===== src/rtl/uart_rx_fifo_pkg.sv =====
// Shared types and constants for the UART receive buffer.
// Holds the default byte width, the stored entry layout and the status bit
// indices that the APB register map also uses.
package uart_rx_fifo_pkg;

  localparam int UART_DATA_W = 8;

  // One stored FIFO entry: the frame-error flag sits above the data byte.
  typedef struct packed {
    logic                   ferr;
    logic [UART_DATA_W-1:0] data;
  } uart_entry_t;

  // Bit positions in the APB status register.
  localparam int STAT_EMPTY = 0;
  localparam int STAT_FULL  = 1;
  localparam int STAT_OVR   = 2;
  localparam int STAT_TO    = 3;

  // A programmed threshold of 0 behaves as 1, so irq never fires on an empty FIFO.
  function automatic int eff_thresh(input int t);
    return (t < 1) ? 1 : t;
  endfunction

endpackage


===== src/rtl/uart_fifo_mem.sv =====
// Register-array storage for the RX FIFO: one synchronous write port and one
// asynchronous read port. The array has no reset; the top level masks the read
// data while the FIFO is empty.
module uart_fifo_mem #(
  parameter int DEPTH = 16,
  parameter int W     = 9
) (
  input  logic                     clk_i,
  input  logic                     we_i,
  input  logic [$clog2(DEPTH)-1:0] waddr_i,
  input  logic [W-1:0]             wdata_i,
  input  logic [$clog2(DEPTH)-1:0] raddr_i,
  output logic [W-1:0]             rdata_o
);

  logic [W-1:0] mem_q [DEPTH];

  // Write the incoming entry on the rising edge when enabled.
  always_ff @(posedge clk_i) begin
    if (we_i) begin
      mem_q[waddr_i] <= wdata_i;
    end
  end

  assign rdata_o = mem_q[raddr_i];

endmodule


===== src/rtl/uart_rx_fifo.sv =====
// UART RX byte FIFO with fill level, sticky overrun and a registered interrupt.
// Reads are first-word-fall-through; a pushed byte is visible one cycle later.
// Optional idle timeout is enabled by defining UART_RX_TIMEOUT_EN.
module uart_rx_fifo
  import uart_rx_fifo_pkg::*;
#(
  parameter int DEPTH   = 16,
  parameter int DATA_W  = UART_DATA_W,
  parameter int TO_BITS = 32
) (
  input  logic                   pclk,
  input  logic                   prst,
  input  logic [DATA_W-1:0]      rx_data,
  input  logic                   rx_frame_err,
  input  logic                   rx_valid,
  input  logic                   baud_tick,
  input  logic                   rd_en,
  input  logic [$clog2(DEPTH):0] thresh,
  input  logic                   clr_ovr,
  output logic [DATA_W-1:0]      rd_data,
  output logic                   rd_ferr,
  output logic                   empty,
  output logic                   full,
  output logic [$clog2(DEPTH):0] count,
  output logic                   overrun,
  output logic                   irq
);

  localparam int PW = $clog2(DEPTH);
  localparam int CW = PW + 1;
  localparam int EW = DATA_W + 1;

  logic [PW-1:0] wr_ptr_q, wr_ptr_d, rd_ptr_q, rd_ptr_d;
  logic [CW-1:0] count_q, count_d;
  logic          empty_q, empty_d, full_q, full_d;
  logic          overrun_q, overrun_d;
  logic          irq_q, irq_d;
  logic          timeout_d;
  logic          push, pop;
  logic [EW-1:0] mem_rdata;

  uart_fifo_mem #(.DEPTH(DEPTH), .W(EW)) u_mem (
    .clk_i   (pclk),
    .we_i    (push),
    .waddr_i (wr_ptr_q),
    .wdata_i ({rx_frame_err, rx_data}),
    .raddr_i (rd_ptr_q),
    .rdata_o (mem_rdata)
  );

  // Next-state for pointers, occupancy, flags and interrupt.
  always_comb begin
    // A full FIFO still accepts a byte when the same cycle pops one.
    push      = rx_valid & (~full_q | rd_en);
    pop       = rd_en & ~empty_q;
    wr_ptr_d  = wr_ptr_q + PW'(push);
    rd_ptr_d  = rd_ptr_q + PW'(pop);
    count_d   = count_q + CW'(push) - CW'(pop);
    empty_d   = (count_d == '0);
    full_d    = (count_d == CW'(DEPTH));
    // A new drop wins over a same-cycle clear.
    overrun_d = (rx_valid & full_q & ~rd_en) | (overrun_q & ~clr_ovr);
    irq_d     = (int'(count_d) >= eff_thresh(int'(thresh))) | overrun_d | timeout_d;
  end

  // State registers.
  always_ff @(posedge pclk or posedge prst) begin
    if (prst) begin
      wr_ptr_q  <= '0;
      rd_ptr_q  <= '0;
      count_q   <= '0;
      empty_q   <= 1'b1;
      full_q    <= 1'b0;
      overrun_q <= 1'b0;
      irq_q     <= 1'b0;
    end else begin
      wr_ptr_q  <= wr_ptr_d;
      rd_ptr_q  <= rd_ptr_d;
      count_q   <= count_d;
      empty_q   <= empty_d;
      full_q    <= full_d;
      overrun_q <= overrun_d;
      irq_q     <= irq_d;
    end
  end

`ifdef UART_RX_TIMEOUT_EN
  localparam int TCW = $clog2(TO_BITS + 1);

  logic [TCW-1:0] to_cnt_q, to_cnt_d;
  logic           timeout_q, to_set;

  // Count idle baud ticks while data sits unread; saturate at TO_BITS.
  always_comb begin
    to_cnt_d = to_cnt_q;
    to_set   = 1'b0;
    if (push | pop | empty_q) begin
      to_cnt_d = '0;
    end else if (baud_tick && (to_cnt_q < TCW'(TO_BITS))) begin
      to_cnt_d = to_cnt_q + 1'b1;
      to_set   = (to_cnt_d == TCW'(TO_BITS));
    end
    timeout_d = pop ? 1'b0 : (timeout_q | to_set);
  end

  // Timeout counter and sticky flag.
  always_ff @(posedge pclk or posedge prst) begin
    if (prst) begin
      to_cnt_q  <= '0;
      timeout_q <= 1'b0;
    end else begin
      to_cnt_q  <= to_cnt_d;
      timeout_q <= timeout_d;
    end
  end
`else
  localparam int unused_to_bits = TO_BITS;
  logic          unused_baud_tick;

  assign unused_baud_tick = baud_tick;
  assign timeout_d        = 1'b0;
`endif

  assign rd_data = empty_q ? '0   : mem_rdata[DATA_W-1:0];
  assign rd_ferr = empty_q ? 1'b0 : mem_rdata[DATA_W];
  assign empty   = empty_q;
  assign full    = full_q;
  assign count   = count_q;
  assign overrun = overrun_q;
  assign irq     = irq_q;

endmodule

===== config.mk =====
export PLATFORM = ihp-sg13g2
export DESIGN_NAME = uart_rx_fifo
export DESIGN_NICKNAME = d
export VERILOG_FILES = /design/src/rtl/uart_rx_fifo_pkg.sv /design/src/rtl/uart_fifo_mem.sv /design/src/rtl/uart_rx_fifo.sv
export SDC_FILE = /design/constraint.sdc
export NUM_CORES = 1
export LEC_CHECK = 0
export ABC_AREA = 0
export BUFFER_PORTS_ARGS = -buffer_cell sg13g2_buf_2
export CORE_UTILIZATION = 40
export DETAILED_ROUTE_END_ITERATION = 10
export HOLD_SLACK_MARGIN = 0.12
export SYNTH_ARGS = -nofsm -noshare
export SYNTH_HDL_FRONTEND = slang
export SYNTH_SLANG_ARGS = --single-unit

===== constraint.sdc =====
create_clock -name pclk -period 1.87 [get_ports pclk]
set_clock_uncertainty 0.2 [all_clocks]
set_input_delay 0 -clock pclk [delete_from_list [all_inputs] [get_ports pclk]]
set_output_delay 0 -clock pclk [all_outputs]
set_load 0.01 [all_outputs]

==> flow_summary.json, run 1 <==
{
  "worstSetupPathDepth": 10,
  "numCtsBuffers": 49,
  "tritoncts": "done",
  "synth.distinct_cells": 30,
  "path_buf_inv": 3,
  "yosysTopAreaCellShare": 0.566,
  "synth_area_leaders": "dfrbpq_1, mux2_1, mux4_1",
  "min_from": "u_mem.mem_q[3][8]",
  "reg2reg_slack_ns": 0.12,
  "worst_hold_slack_ns": 0.116,
  "postSynthAreaPerCell_sq_um": 25.8,
  "hp-class": "flip-flop to flip-flop",
  "crit_path_end_kind": "flip-flop",
  "yosys.area.top_type": "dfrbpq_1",
  "yosys_register_bits": 161,
  "dieArea_sq_um": 49100,
  "peakVddDrop_uv": 25200,
  "design.core.area_sq_um": 34500,
  "leakage_uw": 1.19,
  "p_per_area_nw_per_um2": 874,
  "rsz0062_at_grt": "false",
  "crit_chain": "dlygate4sd3_1, buf_2, dlygate4sd3_1, nand2_1, nor4_1, or3_1, nand2_1, a22oi_1, a22oi_1, a221oi_1",
  "die-width_um": 222,
  "cp_data_required_time_ns": 1.89,
  "wirelength_mm": 25.9,
  "grt_pass1_vias": 5450,
  "viasPerCell": 5.98,
  "worstSetupStartpointType": "input port",
  "overflow": 0,
  "crit_arrival_ns": 1.80,
  "metal4_length_um": 828,
  "htree_num_levels": 5,
  "drive_above_1_share": 0.120,
  "violations": "max-fanout violations",
  "setup_viol": 0,
  "drt_iter0_markers": 215,
  "synth.most_common_cell": "dfrbpq_1",
  "worst-slew-pin-transition_ns": 0.347,
  "critPathLaunch": "rd_en",
  "route.detailed.drc": 0,
  "ff2ff_path_depth": 7,
  "tns_ns": 0,
  "grt_pass1_wl_mm": 39.7,
  "period_needed_ns": 1.77,
  "chipHeight_um": 222,
  "grt_max_degree": 17,
  "antenna_found_initial": 0,
  "cp_max_fo": 5,
  "cts_setup_buffers": 0,
  "clock_tree.root_cell": "buf_8",
  "slew_viol_final": 0,
  "cts_sinks": 161,
  "yosys-top-cells-count": "dfrbpq_1, mux2_1, mux4_1, buf_1, buf_2",
  "vias": 4978,
  "drt-metal2-wl_mm": 13.5,
  "hold_viol": 0,
  "syn-instance-count": 540,
  "min_period_over_period": 0.948,
  "n_antenna_cell": 0,
  "ioPinCount": 38,
  "clock_latency_ns": 0.37,
  "synth_ff_type": "dfrbpq_1",
  "clkSlewWorstSetupHoldPaths_ns": 0.02,
  "r2r-end": "u_mem.mem_q[2][8]",
  "rr_startpoint": "full",
  "cts.path.max_buffers": 3,
  "final_cell_area_sq_um": 17700,
  "port_buffers": 36,
  "grt_usage": 0.0719,
  "fmax_mhz": 564,
  "start_util": 0.404,
  "place_area_sq_um": 15400,
  "hold_depth": 1,
  "critPathMaxStageDelay_ns": 0.38,
  "crit_slowest_cell": "dlygate4sd3_1",
  "wl_per_cell_um": 31.1,
  "drv_fanout": 1,
  "place.gp.congestion": 0.456,
  "final_nets": 854,
  "crit_family": "buffers and inverters",
  "num_rows": 49,
  "dp_hpwl_mm": 18.4,
  "drv_cap": 0,
  "synthesis.area_sq_um": 13900,
  "holdPathEnd": "u_mem.mem_q[3][8]",
  "first_pass_iters": 4,
  "syn_to_final_growth_pct": 26.8,
  "yosys_warnings": 1,
  "critPathKind": "input port to flip-flop",
  "max-slew-margin-rel": 0.862,
  "outcome": "finished, violations left",
  "dr_wl_metal3_mm": 11.6,
  "taps": 0,
  "seq_area_frac_synth": 0.566,
  "ant_nets": 0
}
==> what timing repair did <==
| item | in CTS | in global routing |
|---|---|---|
| endpoints found under the hold margin | 178 | 0 |
| endpoints found under the setup margin | 5 | 6 |
| hold buffers | 46 | 0 |
| gates cloned | 0 | 0 |
| pin swaps | 0 | 3 |
| gates resized for setup | 2 | 6 |
==> placed cells by master, fill, tap and decap left out, drive strengths merged, types with 2 or more instances in the layout <==
cell type | synthesis | final
a21o | 3 | 3
a21oi | 7 | 7
a221oi | 3 | 3
a22oi | 3 | 3
and2 | 14 | 14
and3 | 2 | 2
buf | 55 | 158
dfrbpq | 161 | 161
dlygate4sd3 | 0 | 45
inv | 16 | 17
mux2 | 145 | 145
mux4 | 45 | 45
nand2 | 17 | 17
nand2b | 5 | 5
nand3 | 6 | 6
nor2 | 16 | 16
nor2b | 6 | 6
nor3 | 6 | 6
nor4 | 3 | 3
o21ai | 7 | 7
or2 | 2 | 2
or3 | 3 | 3
tiehi | 1 | 144
xnor2 | 10 | 10
xor2 | 2 | 2
==> state kept, by name (all words and copies together), names as in the netlist <==
signal and count:
empty 1, full 1, overrun 1, rd_ptr_q 4, wr_ptr_q 4, u_mem.mem_q 144
irq 1, count 5
==> routing by layer <==
layer   part of all wire  global-route usage  vias to the layer above
Metal3              0.45               0.118                      107
Metal4             0.032             0.00510                        4
Metal2              0.52               0.170                     2309
Metal1                 -                   -                     2558
Metal5           0.00046                   0                        -
==> cells by family (layout without fill, tap and decap cells) <==
group,count (synthesis),after routing,synth area share
mux,190,190,0.312
flops,161,161,0.566
simple gates,82,82,0.0522
buf+inv,71,221,0.0396
compound gates,23,23,0.0173
xor+xnor,12,12,0.0125
other cells,1,144,0.000521
==> worst reg2reg max path: cells and delay by family, from the launching register on <==
| kind | cells | stage delay [ns] |
|---|---|---|
| DFF | 1 | 0.18 |
| buffers and inverters | 2 | 0.54 |
| and+or+nand+nor | 4 | 0.53 |
| muxes | 1 | 0.18 |
==> per-stage QoR <==
stage / instances / utilization / setup WS [ns] / total power, uW
floorplan: 683 / - / 0.535 / 10500
global placement: 737 / 0.446 / 0.304 / 11500
detailed placement: 737 / 0.446 / 0.298 / 11700
CTS: 833 / 0.512 / 0.0486 / 15500
global route: 833 / 0.512 / 0.0000264 / 16100
finish: 833 / 0.512 / 0.0973 / 15400
==> cell type report <==
| type | count | area (sq um) |
|---|---|---|
| fillers | 1805 | 16800 |
| flip-flops and latches | 161 | 7890 |
| multi-input cells | 307 | 5490 |
| repair buffers | 155 | 1640 |
| clock buffers | 49 | 1500 |
| tie cells | 144 | 1050 |
| inverters | 16 | 87.1 |
| clock inverters | 1 | 5.44 |
==> power breakdown <==
part | switching [uW] | internal, uW
combinational | 1510 | 2650
sequential | 682 | 6920
clock | 1130 | 2540
==> worst max path at each step <==
stage	to	slack, ns
floorplan	irq	0.53
detailed placement	u_mem.mem_q[6][0]	0.30
CTS	rd_data[3]	0.05
finish	irq	0.1
global route	rd_data[5]	0.00003
global placement	rd_data[1]	0.30
Power figures use the tool's default switching activity.
==> run 2: changes to the inputs <==
--- a/config.mk
+++ b/config.mk
@@ -5,11 +5,11 @@
 export SDC_FILE = /design/constraint.sdc
 export NUM_CORES = 1
 export LEC_CHECK = 0
-export ABC_AREA = 0
 export BUFFER_PORTS_ARGS = -buffer_cell sg13g2_buf_2
 export CORE_UTILIZATION = 40
 export DETAILED_ROUTE_END_ITERATION = 10
 export HOLD_SLACK_MARGIN = 0.12
 export SYNTH_ARGS = -nofsm -noshare
 export SYNTH_HDL_FRONTEND = slang
+export SYNTH_HIERARCHICAL = 1
 export SYNTH_SLANG_ARGS = --single-unit
==> run 2 against run 1 <==
The flow still finishes with violations (max-fanout violations). Fmax up 2.0%. Synthesized cell count unchanged. Sequential share of layout area up 0.23 points. Register-to-register slack about the same. Via count down 2.2%.
==> flow_summary.json, run 2 <==
{
  "synthesis.area_sq_um": 14000,
  "metal4_length_um": 455,
  "syn-instance-count": 540,
  "fin_ws_ns": 0.131,
  "min_period_over_period": 0.930,
  "fmax_mhz": 575,
  "tritoncts": "done",
  "dieArea_sq_um": 49300,
  "overflow": 0,
  "design.core.area_sq_um": 34600,
  "clkSlewWorstSetupHoldPaths_ns": 0.03,
  "n_antenna_cell": 0,
  "synth_area_leaders": "dfrbpq_1, mux2_1, mux4_1",
  "critPathMaxStageDelay_ns": 0.26,
  "crit_arrival_ns": 1.76,
  "hp-class": "flip-flop to flip-flop",
  "wl_per_cell_um": 29.3,
  "drv_fanout": 1,
  "vias": 4866,
  "total_power_uw": 15300,
  "cp_data_required_time_ns": 1.90,
  "yosys_register_bits": 161,
  "route.detailed.drc": 0,
  "peakVddDrop_uv": 10600,
  "dr_wl_metal3_mm": 10.5,
  "path_buf_inv": 0,
  "wirelength_mm": 24.4,
  "num_rows": 49,
  "hold_viol": 0,
  "grt_usage": 0.0681,
  "postSynthAreaPerCell_sq_um": 25.9,
  "drv_cap": 0,
  "ioPinCount": 38,
  "final_common_cell": "dfrbpq_1",
  "grt_max_degree": 17,
  "crit_slowest_cell": "dfrbpq_1",
  "clock_latency_ns": 0.38,
  "largest_reg_flops": 144,
  "cp_max_fo": 7,
  "cts.path.max_buffers": 3,
  "taps": 0,
  "first_pass_iters": 4,
  "grt_pass1_wl_mm": 38.1,
  "die-width_um": 222,
  "drive_above_1_share": 0.161,
  "synth_ff_type": "dfrbpq_1",
  "worst-slew-pin-transition_ns": 0.287,
  "syn_to_final_growth_pct": 25.6,
  "yosysTopAreaCellShare": 0.563,
  "port_buffers": 36,
  "leakage_uw": 1.20,
  "outcome": "finished, violations left",
  "chipHeight_um": 222,
  "p_per_area_nw_per_um2": 873,
  "tns_ns": 0,
  "numCtsBuffers": 49,
  "final_nets": 855,
  "slew_viol_final": 0,
  "max-slew-margin-rel": 0.885,
  "crit_family": "simple AND/OR/NAND/NOR gates",
  "place_ws_ns": 0.152,
  "dp_hpwl_mm": 18.1,
  "worstSetupStartpointType": "flip-flop",
  "grt_pass1_vias": 5308,
  "yosys-top-cells-count": "dfrbpq_1, mux2_1, mux4_1, buf_1, nor2_1",
  "seq_area_frac_synth": 0.563,
  "synth.distinct_cells": 35,
  "drt_iter0_markers": 193,
  "ant_nets": 0,
  "viasPerCell": 5.83,
  "fill_cells": 1822,
  "htree_num_levels": 5,
  "period_needed_ns": 1.74,
  "crit_path_end_kind": "flip-flop",
  "crit_chain": "and2_1, a21oi_1, a221oi_1, a221oi_1, nor3_1, nor4_1, nor4_1",
  "start_util": 0.405,
  "critPathKind": "flip-flop to flip-flop",
  "final_cell_mix": "dfrbpq_1, tiehi, mux2_1",
  "place.gp.congestion": 0.498,
  "setup_viol": 0,
  "rsz0062_at_grt": "false",
  "yosys_warnings": 4,
  "max_flop_register": "u_mem/mem_q",
  "cts_sinks": 161,
  "antenna_found_initial": 0,
  "violations": "max-fanout violations",
  "drt-metal2-wl_mm": 13.5,
  "clock_tree.root_cell": "buf_8",
  "yosys.area.top_type": "dfrbpq_1",
  "synth.most_common_cell": "dfrbpq_1"
}
## run 2: cell count changes after synthesis, moves of 7 or more
cell / previous run / this run
mux2_1: 145 / 127
buf_8: 0 / 12
buf_4: 4 / 11
buf_1: 31 / 22
mux2_2: 0 / 19
mux4_1: 45 / 36
buf_2: 20 / 5
a22oi_1: 3 / 19
## run 2: timing repair
item                                    CTS  global route
hold buffers                             39             1
setup buffers                             0             0
gates resized for setup                   2             6
endpoints found under the hold margin   178             5
endpoints found under the setup margin    4             7
## run 2: path summary, 6_finish.rpt
path,from,endpoint,slack [ns],cells past startpoint
worst max-delay path,empty,irq,0.13,7
worst min-delay path,u_mem/mem_q[15][0],u_mem/mem_q[15][0],0.12,1
worst max register to register,empty,irq,0.13,7
worst min register to register,u_mem/mem_q[15][0],u_mem/mem_q[15][0],0.12,1
max in group asynchronous,prst,irq,0.64,5
min in group asynchronous,prst,rd_ptr_q[0],0.49,4
## run 2: cell type report
type,count,area (sq um),share of cell area
Sequential cell,161,7890,0.449
Multi-Input combinational cell,314,5390,0.307
Timing Repair Buffer,151,1670,0.0949
Clock buffer,49,1500,0.0856
Tie cell,144,1050,0.0595
Inverter,14,76.2,0.00434
Clock inverter,1,5.44,0.000310
## run 2: routing by layer
layer,vias to the layer above,share of wire,global-route usage
Metal1,2574,-,-
Metal2,2221,0.55,0.172
Metal3,69,0.43,0.107
Metal4,2,0.019,0
Metal5,-,0.000041,0
## run 2: power breakdown
group          switching, uW  internal [uW]
clock network           1130           2540
registers                656           6910
logic                   1570           2550
## run 2: cell families after synthesis
group / after synthesis / synth area share
AOI/OAI and AO/OA: 30 / 0.0231
muxes: 182 / 0.290
xor gates and xnor gates: 10 / 0.0104
and+or+nand+nor: 92 / 0.0612
buffers and inverters: 64 / 0.0517
other: 1 / 0.000518
DFF: 161 / 0.563
## run 2: worst reg2reg max path: stages (launching register included)
cell      delay [ns]
dfrbpq_1        0.26
and2_1          0.17
a21oi_1         0.08
a221oi_1        0.23
a221oi_1        0.19
nor3_1          0.19
nor4_1          0.10
nor4_1          0.17
## run 2: through the flow
step           instance area, sq um  hold WS [ns]  instances   util
6_report                      17600         0.116        834  0.508
5_1_grt                       17600         0.125        834  0.508
4_1_cts                       17500         0.120        833  0.507
3_5_place_dp                  15400       0.00203        744  0.445
3_3_place_gp                  15400       0.00202        744  0.445
2_1_floorplan                 15000       -0.0774        683      -
==> run 3: changes to the inputs <==
--- a/config.mk
+++ b/config.mk
@@ -9,6 +9,7 @@
 export CORE_UTILIZATION = 40
 export DETAILED_ROUTE_END_ITERATION = 10
 export HOLD_SLACK_MARGIN = 0.12
+export PLACE_DENSITY = 0.58
 export SYNTH_ARGS = -nofsm -noshare
 export SYNTH_HDL_FRONTEND = slang
 export SYNTH_HIERARCHICAL = 1
==> constraint.sdc (replaced) <==
create_clock -name pclk -period 1.9 [get_ports pclk]
set_clock_uncertainty 0.2 [all_clocks]
set_input_delay 0 -clock pclk [delete_from_list [all_inputs] [get_ports pclk]]
set_output_delay 0 -clock pclk [all_outputs]
set_load 0.01 [all_outputs]
==> run 3 against run 2 <==
The flow still finishes with violations (max-fanout violations). Routed wire length is 2.5% higher. Total power is 1.6% lower. Global-route usage is 0.18 points higher. Utilization is 0.21 points lower. Critical endpoint unchanged. Largest power group unchanged.
==> flow_summary.json, run 3 (synthesized netlist as in run 2, its figures left out) <==
{
  "outcome": "finished, violations left",
  "violations": "max-fanout violations",
  "cp_max_fo": 6,
  "max-slew-margin-rel": 0.895,
  "design.core.area_sq_um": 34600,
  "wirelength_mm": 25.0,
  "final_nets": 855,
  "antenna_found_initial": 0,
  "critPathKind": "input port to flip-flop",
  "grt_usage": 0.0699,
  "drive_above_1_share": 0.153,
  "cts_sinks": 161,
  "period_needed_ns": 1.89,
  "place_area_sq_um": 15400,
  "final_core_util": 0.506,
  "vias": 4848,
  "ant_nets": 0,
  "n_antenna_cell": 0,
  "place.gp.congestion": 0.522,
  "final_cell_area_sq_um": 17500,
  "crit_chain": "dlygate4sd3_1, buf_2, dlygate4sd3_1, nand2_2, nand4_1, a221oi_1, a221oi_1, nor3_1, nor4_1, nor4_1",
  "hp-class": "flip-flop to flip-flop",
  "num_rows": 49,
  "critPathLaunch": "rd_en",
  "grt_max_degree": 17,
  "route.detailed.drc": 0,
  "cts.path.max_buffers": 3,
  "wl_per_cell_um": 30.0,
  "chipHeight_um": 222,
  "peakVddDrop_uv": 9830,
  "final_cell_mix": "dfrbpq_1, tiehi, mux2_1",
  "port_buffers": 36,
  "rr_startpoint": "full",
  "leakage_uw": 1.20,
  "dieArea_sq_um": 49300,
  "ioPinCount": 38,
  "worst-slew-pin-transition_ns": 0.264,
  "crit_family": "buffers and inverters",
  "taps": 0,
  "drt_iter0_markers": 210,
  "viasPerCell": 5.81,
  "min_period_over_period": 0.993,
  "overflow": 0,
  "start_util": 0.405,
  "numCtsBuffers": 49,
  "grt_pass1_wl_mm": 38.8,
  "cp_data_required_time_ns": 1.93,
  "path_buf_inv": 3,
  "syn_to_final_growth_pct": 25.0,
  "slew_viol_final": 0,
  "final_common_cell": "dfrbpq_1",
  "drv_cap": 0,
  "rsz0062_at_grt": "true",
  "drv_fanout": 1,
  "tritoncts": "done",
  "critPathMaxStageDelay_ns": 0.40,
  "crit_slowest_cell": "dlygate4sd3_1",
  "clkSlewWorstSetupHoldPaths_ns": 0.03,
  "clock_tree.root_cell": "buf_8",
  "worstSetupStartpointType": "input port",
  "crit_path_end_kind": "flip-flop",
  "p_per_area_nw_per_um2": 862,
  "crit_arrival_ns": 1.92,
  "grt_pass1_vias": 5468,
  "htree_num_levels": 5,
  "clock_latency_ns": 0.37,
  "die-width_um": 222,
  "dp_hpwl_mm": 18.7,
  "first_pass_iters": 6,
  "hold_viol": 0,
  "largest_reg_flops": 144,
  "min_from": "u_mem/mem_q[14][4]",
  "max_flop_register": "u_mem/mem_q",
  "setup_viol": 0,
  "fmax_mhz": 530
}
==> run 3: changes by cell type in the layout (fill, tap and decap cells not counted), sizes merged <==
cell         before  now
dlygate4sd3      40   35
buf             160  165
==> run 3: worst paths after layout <==
| kind | end | slack (ns) | depth (start not counted) |
|---|---|---|---|
| setup / recovery | irq | 0.01 | 10 |
| hold / removal | u_mem/mem_q[14][4] | 0.12 | 1 |
| setup reg to reg | u_mem/mem_q[0][1] | 0.21 | 7 |
| hold reg to reg | u_mem/mem_q[14][4] | 0.12 | 1 |
| max in group asynchronous | count[3] | 1.05 | 4 |
| min in group asynchronous | rd_ptr_q[3] | 0.17 | 3 |
==> run 3: what timing repair did <==
action | in CTS | in global routing
hold endpoints to repair | 178 | 0
hold buffers | 35 | 0
setup buffers | 0 | 2
gates cloned | 0 | 0
gates resized for setup | 1 | 8
pin swaps | 0 | 1
endpoints found under the setup margin | 2 | 6
==> run 3: stage by stage <==
step,setup WS (ns),TNS (ns),instances,power [uW],hold slack (ns)
after floorplan,0.497,0,683,10300,-0.0774
after global placement,0.271,0,747,11300,0.00409
after detailed placement,0.209,0,747,11400,0.00227
after CTS,0.0423,0,832,15100,0.120
after global routing,-0.0250,-0.0250,834,15800,0.125
final,0.0128,0,834,15100,0.115
==> run 3: power by group <==
group          switching (uW)  internal, uW
registers                 633          6800
clock network            1100          2500
logic                    1570          2510
total                    3290         11800
==> run 3: worst register-to-register path: stages (launching register included) <==
cell	delay, ns
dfrbpq_1	0.19
nand2b_2	0.05
inv_1	0.04
nor2_1	0.18
nand2b_1	0.19
nor4_1	0.25
buf_1	0.25
mux2_1	0.21
==> run 3: area by class of cell <==
cell class	instances	area [sq um]
inverter	14	76.2
tie	144	1050
clock buffer	49	1500
sequential	161	7890
clock inverter	1	5.44
fill	1874	17100
timing repair buffer	151	1590
multi-input combinational	314	5390
==> run 3: metal layers <==
layer | track usage | wire [um] | up-vias | share of wire
Metal1 | - | - | 2565 | -
Metal2 | 0.164 | 13000 | 2214 | 0.52
Metal3 | 0.119 | 11700 | 69 | 0.47
Metal4 | 0 | 335 | 0 | 0.013
Metal5 | 0 | 0 | - | 0
